--- config.mk ---
export PLATFORM = asap7
export DESIGN_NAME = gate_updown_counter_flat
export DESIGN_NICKNAME = d
export VERILOG_FILES = /design/src/rtl/gate_updown_counter_if.sv /design/src/rtl/gate_updown_counter.sv /design/src/flat_wrapper.sv
export SDC_FILE = /design/constraint.sdc
export NUM_CORES = 1
export LEC_CHECK = 0
export BUFFER_PORTS_ARGS = -buffer_cell BUFx2_ASAP7_75t_R
export CAP_MARGIN = 20
export CORE_AREA = 1 1 5.1 5.3
export CORNER = BC
export CTS_BUF_LIST = BUFx8_ASAP7_75t_R
export CTS_CLUSTER_SIZE = 12
export DETAILED_ROUTE_END_ITERATION = 10
export DIE_AREA = 0 0 6.1 6.3
export GPL_TIMING_DRIVEN = 0
export PLACE_DENSITY_LB_ADDON = 0.2
export RECOVER_POWER = 100
export SYNTH_ARGS = -nofsm -noshare
export SYNTH_HDL_FRONTEND = slang
export SYNTH_SLANG_ARGS = --single-unit
--- constraint.sdc ---
# times in ps, capacitances in fF
create_clock -name clk -period 231 [get_ports clk]
set_input_delay 23.1 -clock clk [delete_from_list [all_inputs] [get_ports clk]]
set_output_delay 23.1 -clock clk [all_outputs]
set_load 5 [all_outputs]
--- src/rtl/gate_updown_counter_if.sv ---
// Handshake bundle for gate_updown_counter: control/load inputs plus
// the registered count, combinational terminal count and wrap pulse.
interface gate_updown_counter_if #(
    parameter int WIDTH = 4
);
    logic             en;
    logic             load;
    logic             dir;
    logic [WIDTH-1:0] din;
    logic [WIDTH-1:0] count;
    logic             tc;
    logic             wrap;

    modport master (output en, load, dir, din, input count, tc, wrap);
    modport slave  (input en, load, dir, din, output count, tc, wrap);
endinterface

--- src/rtl/gate_updown_counter.sv ---
// gate_updown_counter: loadable up/down counter whose next-state path is
// built only from nand_gate / not_gate / and_gate cells, with one D flop
// per state bit. Ripple-carry incrementer/decrementer, NAND-built XOR and
// NAND-built load mux per bit.
// Optional build macro GATE_COUNTER_SATURATE_EN: saturate at all-ones/zero
// instead of wrapping; wrap then never asserts.
// The first clock edge after reset release is ignored (r_arm), so an edge
// that coincides with rst_n rising cannot disturb RESET_VAL.

module nand_gate (
    input  logic i_a,
    input  logic i_b,
    output logic o_y
);
    assign o_y = ~(i_a & i_b);
endmodule

module not_gate (
    input  logic i_a,
    output logic o_y
);
    assign o_y = ~i_a;
endmodule

module and_gate (
    input  logic i_a,
    input  logic i_b,
    output logic o_y
);
    assign o_y = i_a & i_b;
endmodule

module gate_dff #(
    parameter logic RV = 1'b0
) (
    input  logic clk,
    input  logic rst_n,
    input  logic i_d,
    output logic o_q
);
    // One storage bit, asynchronously forced to its reset value
    always_ff @(posedge clk or negedge rst_n) begin
        if (!rst_n) o_q <= RV;
        else        o_q <= i_d;
    end
endmodule

module gate_updown_counter #(
    parameter int               WIDTH     = 4,
    parameter logic [WIDTH-1:0] RESET_VAL = '0
) (
    input  logic                   clk,
    input  logic                   rst_n,
    gate_updown_counter_if.slave   bus
);
    logic [WIDTH-1:0] r_q;
    logic             r_wrap;
    logic             r_arm;

    logic             w_ndir, w_nload, w_en_nload;
    logic             w_en_arm, w_ld, w_nld, w_cnt_en;
    logic             w_tc, w_wrap_d;
    logic [WIDTH:0]   w_carry;
    logic [WIDTH-1:0] w_nq, w_s0, w_s1, w_sel, w_t;
    logic [WIDTH-1:0] w_x1, w_x2, w_x3, w_x;
    logic [WIDTH-1:0] w_m0, w_m1, w_d;

    // Arm flag: low through reset and the first edge after release
    gate_dff #(.RV(1'b0)) u_arm (.clk(clk), .rst_n(rst_n), .i_d(1'b1), .o_q(r_arm));

    not_gate u_ndir  (.i_a(bus.dir),  .o_y(w_ndir));
    not_gate u_nload (.i_a(bus.load), .o_y(w_nload));

    // Effective load / enable are held off until armed
    and_gate u_ld    (.i_a(bus.load), .i_b(r_arm), .o_y(w_ld));
    not_gate u_nld   (.i_a(w_ld),     .o_y(w_nld));
    and_gate u_enarm (.i_a(bus.en),   .i_b(r_arm), .o_y(w_en_arm));

    // Terminal count: carry out of the chain means the step would wrap
    and_gate u_tc0   (.i_a(bus.en),     .i_b(w_nload),        .o_y(w_en_nload));
    and_gate u_tc1   (.i_a(w_en_nload), .i_b(w_carry[WIDTH]), .o_y(w_tc));

`ifdef GATE_COUNTER_SATURATE_EN
    logic w_nend;
    // Kill the count step at the end value so the counter sticks there
    not_gate u_nend  (.i_a(w_carry[WIDTH]), .o_y(w_nend));
    and_gate u_sat   (.i_a(w_en_arm), .i_b(w_nend), .o_y(w_cnt_en));
    assign w_wrap_d = 1'b0;
`else
    assign w_cnt_en = w_en_arm;
    and_gate u_wrapd (.i_a(w_tc), .i_b(r_arm), .o_y(w_wrap_d));
`endif

    assign w_carry[0] = 1'b1;

    genvar i;
    generate
        for (i = 0; i < WIDTH; i++) begin : g_bit
            // Carry propagate select: q when counting up, ~q when down
            not_gate  u_nq (.i_a(r_q[i]), .o_y(w_nq[i]));
            nand_gate u_s0 (.i_a(bus.dir), .i_b(r_q[i]),  .o_y(w_s0[i]));
            nand_gate u_s1 (.i_a(w_ndir),  .i_b(w_nq[i]), .o_y(w_s1[i]));
            nand_gate u_s2 (.i_a(w_s0[i]), .i_b(w_s1[i]), .o_y(w_sel[i]));
            and_gate  u_c  (.i_a(w_carry[i]), .i_b(w_sel[i]), .o_y(w_carry[i+1]));

            // Toggle this bit when the chain reaches it and counting is on
            and_gate  u_t  (.i_a(w_carry[i]), .i_b(w_cnt_en), .o_y(w_t[i]));

            // q ^ t from four NANDs
            nand_gate u_x1 (.i_a(r_q[i]),  .i_b(w_t[i]),  .o_y(w_x1[i]));
            nand_gate u_x2 (.i_a(r_q[i]),  .i_b(w_x1[i]), .o_y(w_x2[i]));
            nand_gate u_x3 (.i_a(w_t[i]),  .i_b(w_x1[i]), .o_y(w_x3[i]));
            nand_gate u_x4 (.i_a(w_x2[i]), .i_b(w_x3[i]), .o_y(w_x[i]));

            // Load mux: din when loading, else the stepped/held value
            nand_gate u_m0 (.i_a(w_ld),    .i_b(bus.din[i]), .o_y(w_m0[i]));
            nand_gate u_m1 (.i_a(w_nld),   .i_b(w_x[i]),     .o_y(w_m1[i]));
            nand_gate u_m2 (.i_a(w_m0[i]), .i_b(w_m1[i]),    .o_y(w_d[i]));

            gate_dff #(.RV(RESET_VAL[i])) u_ff (
                .clk(clk), .rst_n(rst_n), .i_d(w_d[i]), .o_q(r_q[i])
            );
        end
    endgenerate

    // Wrap is last cycle's terminal count (load/hold clear it via tc)
    gate_dff #(.RV(1'b0)) u_wrap (.clk(clk), .rst_n(rst_n), .i_d(w_wrap_d), .o_q(r_wrap));

    assign bus.count = r_q;
    assign bus.tc    = w_tc;
    assign bus.wrap  = r_wrap;
endmodule

--- src/flat_wrapper.sv ---
// flat-port wrapper written by rule: the top's interface ports become plain ports
module gate_updown_counter_flat 
#(
    parameter int               WIDTH     = 4,
    parameter logic [WIDTH-1:0] RESET_VAL = '0
)
  (clk, rst_n, bus_en, bus_load, bus_dir, bus_din, bus_count, bus_tc, bus_wrap);
  gate_updown_counter_if #(.WIDTH(WIDTH)) bus_i ();
  input  logic clk;
  input  logic rst_n;
  input wire logic [$bits(bus_i.en)-1:0] bus_en;
  input wire logic [$bits(bus_i.load)-1:0] bus_load;
  input wire logic [$bits(bus_i.dir)-1:0] bus_dir;
  input wire logic [$bits(bus_i.din)-1:0] bus_din;
  output wire logic [$bits(bus_i.count)-1:0] bus_count;
  output wire logic [$bits(bus_i.tc)-1:0] bus_tc;
  output wire logic [$bits(bus_i.wrap)-1:0] bus_wrap;
  assign bus_i.en = bus_en;
  assign bus_i.load = bus_load;
  assign bus_i.dir = bus_dir;
  assign bus_i.din = bus_din;
  assign bus_count = bus_i.count;
  assign bus_tc = bus_i.tc;
  assign bus_wrap = bus_i.wrap;
  gate_updown_counter #(.WIDTH(WIDTH), .RESET_VAL(RESET_VAL)) u_core (.clk(clk), .rst_n(rst_n), .bus(bus_i));
endmodule
==> impl_metrics.py, run 1 <==
metrics = {
    "cells_and_area": {
        "antenna-diode-count": 0,
        "drive_gt1_share_pct": 48.0,
        "areaGrowthSynthToFinish_pct": 39.4,
        "final_nets": 86,
    },
    "sta": {
        "slew_violations": 0,
        "rsz0062_at_grt": "no",
        "fin_crit_sh_pct": 89.5,
        "fmax_mhz": 4840,
        "fin_crit_ps": 207,
        "setup_viol": 0,
        "fin_tns_setup_ps": 0,
        "hold_ws_ps": 0.590,
        "hold_viol_final": 0,
        "clock-skew-final_ps": 0.225,
        "max_slew.worst_pin.slew_ps": 47.9,
        "slew_headroom_pct": 85.0,
    },
    "worst_setup_path": {
        "cpLargestDelayFamily": "simple AND/OR/NAND/NOR gates",
        "path_cells": "INVx4, OR3x1, NAND2x2, AND4x1, BUFx2",
        "arrival_ps": 184,
        "critical_path.slowest_cell": "DFFASRHQNx1",
        "critPathBufInv": 2,
        "worstPathRequired_ps": 208,
        "start_kind": "flop",
        "critPathMaxFanout": 4,
        "end_kind": "output pin",
        "path_class": "flop to output pin",
        "max_stage_delay_ps": 55,
    },
    "clock_tree": {
        "numCtsBuffers": 3,
        "cts_hold_buf": 1,
        "cts_sinks": 6,
        "clock_latency_ps": 31,
        "cts_setup_buffers": 0,
        "clk_pin_slew_ps": 7,
        "cts_tree": "done",
        "cts-resized-gates": 0,
        "ctsLongestPathBuffers": 2,
        "h-tree-depth": 1,
        "ctsRootBufferMaster": "BUFx8",
    },
    "worst_hold_path": {
        "hold_path_class": "input port to async pin",
    },
    "yosys": {
        "syn_area_per_cell_um2": 0.134,
        "yosysSeqAreaShare_pct": 33.2,
        "yosys.area.top_type": "DFFASRHQNx1",
        "synth_cells": 51,
        "synth.most_common_cell": "DFFASRHQNx1",
        "ys_top_cells_by_count": "DFFASRHQNx1 (6), AO21x1 (5), AOI211x1 (4), BUFx2 (4)",
        "ys.flop_type": "DFFASRHQNx1",
        "ys_ff_latch": 6,
        "synth.area.top_cells": "DFFASRHQNx1 (33%), AOI211x1 (10%), AO21x1 (6.4%)",
        "synth_cell_types": 23,
        "yosys_warnings": 1,
        "synth_top_area_share_pct": 33.2,
        "synth-async-reset-ratio_pct": 100,
        "synth_area_um2": 6.85,
    },
    "floorplanning": {
        "die_area_um2": 38.4,
        "core_area_um2": 16.4,
        "die_y_um": 6.30,
        "io_pins": 15,
        "chipWidth_um": 6.10,
        "start_util_pct": 41.8,
        "rows": 15,
    },
    "run": {
        "cap_violations": 0,
    },
    "global_route": {
        "grt_overflow": 0,
        "grt_max_degree": 9,
        "grt_first_pass_wirelength_um": 213,
        "grt_pass1_vias": 498,
        "grt.total_usage_pct": 4.61,
    },
    "routing": {
        "wl_m4_um": 14,
        "antenna_left": 0,
        "wirelength_um": 131,
        "highest_layer": "M5",
        "dr.pass1.iters": 2,
        "wl_m3_um": 60,
        "wl_per_cell_um": 1.25,
        "vias_per_cell": 5.00,
        "vias": 525,
        "drtIter0Drc": 6,
        "remaining_drc_errors": 0,
        "m2_length_um": 48,
    },
    "power_and_ir_drop": {
        "p_sw_share_pct": 32.6,
        "p_int_uw": 141,
        "pwr-share-clk_pct": 36.1,
        "p_sw_uw": 67.9,
        "p_per_area_mw_per_mm2": 21800,
        "p_leak_uw": 0.00478,
        "seq_power_share_pct": 24.9,
        "irDropWorstVdd_mv": 5.21,
        "p_comb_share_pct": 39.0,
    },
    "place": {
        "gp_congestion": 0.472,
        "port_buffers": 14,
        "dp_hpwl_um": 107,
    },
    "run_status": {
        "outcome": "finished, final reports clean",
    },
}
cell type report:
class,instances,area (µm²)
plain buffers,4,0.292
flip-flops and latches,6,2.27
inverters,8,0.437
repair buffers,15,1.09
clock buffers,3,0.525
well taps,30,0.875
multi-input cells,32,3.75
fillers,108,6.85
tie cells,7,0.306
flip-flops by register name (all words and copies together), names as in the netlist:
signal	count
u_core.u_wrap.o_q	1
u_core.u_arm.o_q	1
u_core.g_bit.u_ff.o_q	4
power by group through the flow:
stage | registers [µW] | clock network [µW] | logic (µW)
floorplan | 51.7 | 0 | 65.3
global placement | 53.2 | 0 | 80.8
detailed placement | 52.8 | 0 | 81.3
CTS | 52.4 | 75.5 | 82.0
global route | 52.9 | 77.2 | 83.9
finish | 52.0 | 75.3 | 81.2
per-stage QoR:
stage               cell area, µm²  power (µW)  util [%]  instances  worst slack, ps
floorplan                     7.12         117         -         57             69.4
global placement              9.01         134      54.9        101             59.4
detailed placement            9.01         134      54.9        101             59.9
CTS                           9.61         210      58.6        105             26.4
global route                  9.55         214      58.2        105             20.2
finish                        9.55         208      58.2        105             24.3
logic make-up after synthesis:
family,Yosys count,share of synthesized area (%)
flops,6,33.2
buf+inv,12,11.3
xor+xnor,3,7.02
simple gates,19,29.8
other cells,1,0.638
compound gates,10,18.1
worst paths after layout:
| path | from | to | slack (ps) | depth (start not counted) |
|---|---|---|---|---|
| min in group clk | bus_din[3] | u_core.g_bit[3].u_ff.o_q$_DFF_PN0_ | 5 | 3 |
| max reg2reg | u_core.g_bit[0].u_ff.o_q$_DFF_PN0_ | u_core.g_bit[1].u_ff.o_q$_DFF_PN0_ | 77 | 4 |
| max | u_core.g_bit[0].u_ff.o_q$_DFF_PN0_ | bus_tc | 24 | 5 |
| max in group asynchronous | rst_n | u_core.u_arm.o_q$_DFF_PN0_ | 221 | 2 |
| min | rst_n | u_core.u_wrap.o_q$_DFF_PN0_ | 0.6 | 2 |
| min reg2reg | u_core.g_bit[3].u_ff.o_q$_DFF_PN0_ | u_core.g_bit[3].u_ff.o_q$_DFF_PN0_ | 63 | 2 |
layer usage:
| metal | vias to the layer above | global-route usage, % |
|---|---|---|
| M1 | 211 | - |
| M2 | 271 | 9.20 |
| M3 | 32 | 8.30 |
| M4 | 11 | 2.41 |
| M5 | 0 | 2.94 |
| M6 | 0 | 0 |
| M7 | - | 0 |
cell usage in the layout, fill, tap and decap left out, drive strengths merged:
master	n
AND2	2
AND3	3
AND4	1
AND5	1
AO21	6
AOI211	4
BUF	22
DFFASRHQN	6
INV	8
NAND2	4
NOR2	2
OR3	4
OR4	2
TIEHI	7
XNOR2	2
XOR2	1
worst register-to-register path: cells and delay by family (launching register included):
family          cells  stage delay, ps
xor+xnor            2              53
flops               1              55
simple gates        1              19
compound gates      1              15
Note: power is estimated with default switching activity, not from simulation.
==> inputs of run 2 (changes only) <==
BUFFER_PORTS_ARGS = -buffer_cell BUFx4_ASAP7_75t_R   (was -buffer_cell BUFx2_ASAP7_75t_R)
PLACE_DENSITY = 0.76   (was default)
PLACE_DENSITY_LB_ADDON = default   (was 0.2)
==> run 2 against run 1 <==
Effect of this change: core utilization is 2.5 points higher; routed wire length fell by 6.1%; fmax down 1.3%; non-clock buffer count unchanged.
==> impl_metrics.py, run 2 (same netlist as run 1, synthesis figures left out) <==
metrics = {
    "sta": {
        "hold_viol_final": 0,
        "fmax_mhz": 4770,
        "setup_viol": 0,
        "clock-skew-final_ps": 0.373,
        "fin_crit_sh_pct": 90.7,
        "max_slew.worst_pin.slew_ps": 50.0,
        "slew_violations": 0,
        "fin_tns_setup_ps": 0,
        "slew_headroom_pct": 84.4,
        "rsz0062_at_grt": "no",
        "fin_crit_ps": 209,
    },
    "run": {
        "cap_violations": 0,
    },
    "floorplanning": {
        "die_area_um2": 38.4,
        "chipWidth_um": 6.10,
        "io_pins": 15,
        "rows": 15,
        "die_y_um": 6.30,
        "start_util_pct": 41.8,
        "core_area_um2": 16.4,
    },
    "worst_setup_path": {
        "worstRegToRegCells": 4,
        "arrival_ps": 186,
        "start_kind": "flop",
        "reg2reg_slack_ps": 75,
        "end_kind": "output pin",
        "path_class": "flop to output pin",
        "worstPathRequired_ps": 208,
        "reg2reg_from": "u_core.g_bit[0].u_ff.o_q$_DFF_PN0_",
        "worstReg2RegEnd": "u_core.g_bit[1].u_ff.o_q$_DFF_PN0_",
        "critPathMaxFanout": 4,
    },
    "routing": {
        "antenna_left": 0,
        "vias_per_cell": 5.05,
        "wl_m4_um": 14,
        "dr.pass1.iters": 2,
        "remaining_drc_errors": 0,
        "wirelength_um": 123,
        "drtIter0Drc": 3,
        "wl_per_cell_um": 1.17,
        "m2_length_um": 46,
        "vias": 530,
        "wl_m3_um": 56,
    },
    "cells_and_area": {
        "areaGrowthSynthToFinish_pct": 45.3,
        "antenna-diode-count": 0,
        "largest_reg_flops": 4,
        "reg.largest.list": "u_core.g_bit.u_ff.o_q: 4 flops, u_core.u_arm.o_q: 1 flops, u_core.u_wrap.o_q: 1 flops",
        "layout_commonest_cell": "BUFx4",
        "drive_gt1_share_pct": 48.0,
        "final_nets": 86,
        "regMostFlops": "u_core.g_bit.u_ff.o_q",
        "post-route-util_pct": 60.7,
        "final_cell_mix": "BUFx4 (14), TIEHIx1 (7), DFFASRHQNx1 (6)",
    },
    "power_and_ir_drop": {
        "p_leak_uw": 0.00525,
        "irDropWorstVdd_mv": 4.57,
        "p_per_area_mw_per_mm2": 21400,
    },
    "global_route": {
        "grt_first_pass_wirelength_um": 209,
        "grt_pass1_vias": 525,
        "grt.total_usage_pct": 4.53,
        "grt_max_degree": 9,
        "grt_overflow": 0,
    },
    "clock_tree": {
        "ctsLongestPathBuffers": 2,
        "cts_sinks": 6,
        "clk_pin_slew_ps": 7,
        "cts_tree": "done",
        "numCtsBuffers": 3,
        "clock_latency_ps": 31,
        "ctsRootBufferMaster": "BUFx8",
        "h-tree-depth": 1,
    },
    "place": {
        "port_buffers": 14,
        "gp_congestion": 0.472,
        "dp_hpwl_um": 97.8,
    },
    "run_status": {
        "outcome": "finished, final reports clean",
    },
    "worst_hold_path": {
        "hold_path_class": "input port to async pin",
    },
}
run 2: cell types whose count changed in the layout (fill, tap and decap cells not counted):
cell	previous run	this run
BUFx4	0	14
BUFx2	19	5
run 2: stage by stage:
step | total power [µW] | cells | hold WS [ps] | area, µm² | setup WS, ps
floorplan | 117 | 57 | 6.20 | 7.12 | 69.4
global placement | 140 | 101 | 24.9 | 9.42 | 57.6
detailed placement | 140 | 101 | 24.8 | 9.42 | 57.2
CTS | 215 | 105 | 1.98 | 10.0 | 24.1
global route | 219 | 105 | 2.89 | 9.96 | 17.8
finish | 213 | 105 | 1.97 | 9.96 | 21.5
run 2: how the worst max path moves through the flow:
stage                                                  start  endpoint  slack [ps]  depth (start not counted)
after floorplan           u_core.g_bit[0].u_ff.o_q$_DFF_PN0_    bus_tc          69                          3
after global placement    u_core.g_bit[0].u_ff.o_q$_DFF_PN0_    bus_tc          58                          5
after detailed placement  u_core.g_bit[0].u_ff.o_q$_DFF_PN0_    bus_tc          57                          5
after CTS                 u_core.g_bit[0].u_ff.o_q$_DFF_PN0_    bus_tc          24                          5
after global routing      u_core.g_bit[0].u_ff.o_q$_DFF_PN0_    bus_tc          18                          5
final                     u_core.g_bit[0].u_ff.o_q$_DFF_PN0_    bus_tc          22                          5
run 2: power breakdown:
part           leakage, µW  internal, µW  switching [µW]
logic              0.00410          46.5            40.2
registers         0.000698          41.8            10.8
clock network     0.000457          58.4            15.4
run 2: repair_timing:
item / in CTS / in global routing
resized for setup: 0 / 0
setup buffers: 0 / 0
hold buffers: 1 / 0
hold endpoints to repair: 6 / 0
run 2: routing by layer:
metal | global-route usage [%] | part of all wire, % | vias up
M1 | - | - | 211
M2 | 9.21 | 37 | 272
M3 | 8.06 | 46 | 36
M4 | 3.33 | 11 | 11
M5 | 1.96 | 4.9 | 0
M6 | 0 | 0 | 0
M7 | 0 | 0 | -
run 2: layout make-up:
| cell class | instances | area, µm² |
|---|---|---|
| fill | 106 | 6.44 |
| multi-input combinational | 32 | 3.75 |
| sequential | 6 | 2.27 |
| timing repair buffer | 15 | 1.50 |
| tap | 30 | 0.875 |
| clock buffer | 3 | 0.525 |
| inverter | 8 | 0.437 |
| tie | 7 | 0.306 |
| buffer | 4 | 0.292 |
run 2: critical path, cell delays in order (launching register included):
cell and delay [ps]:
DFFASRHQNx1 55, INVx4 10, OR3x1 31, NAND2x2 14
AND4x1 22, BUFx4 21
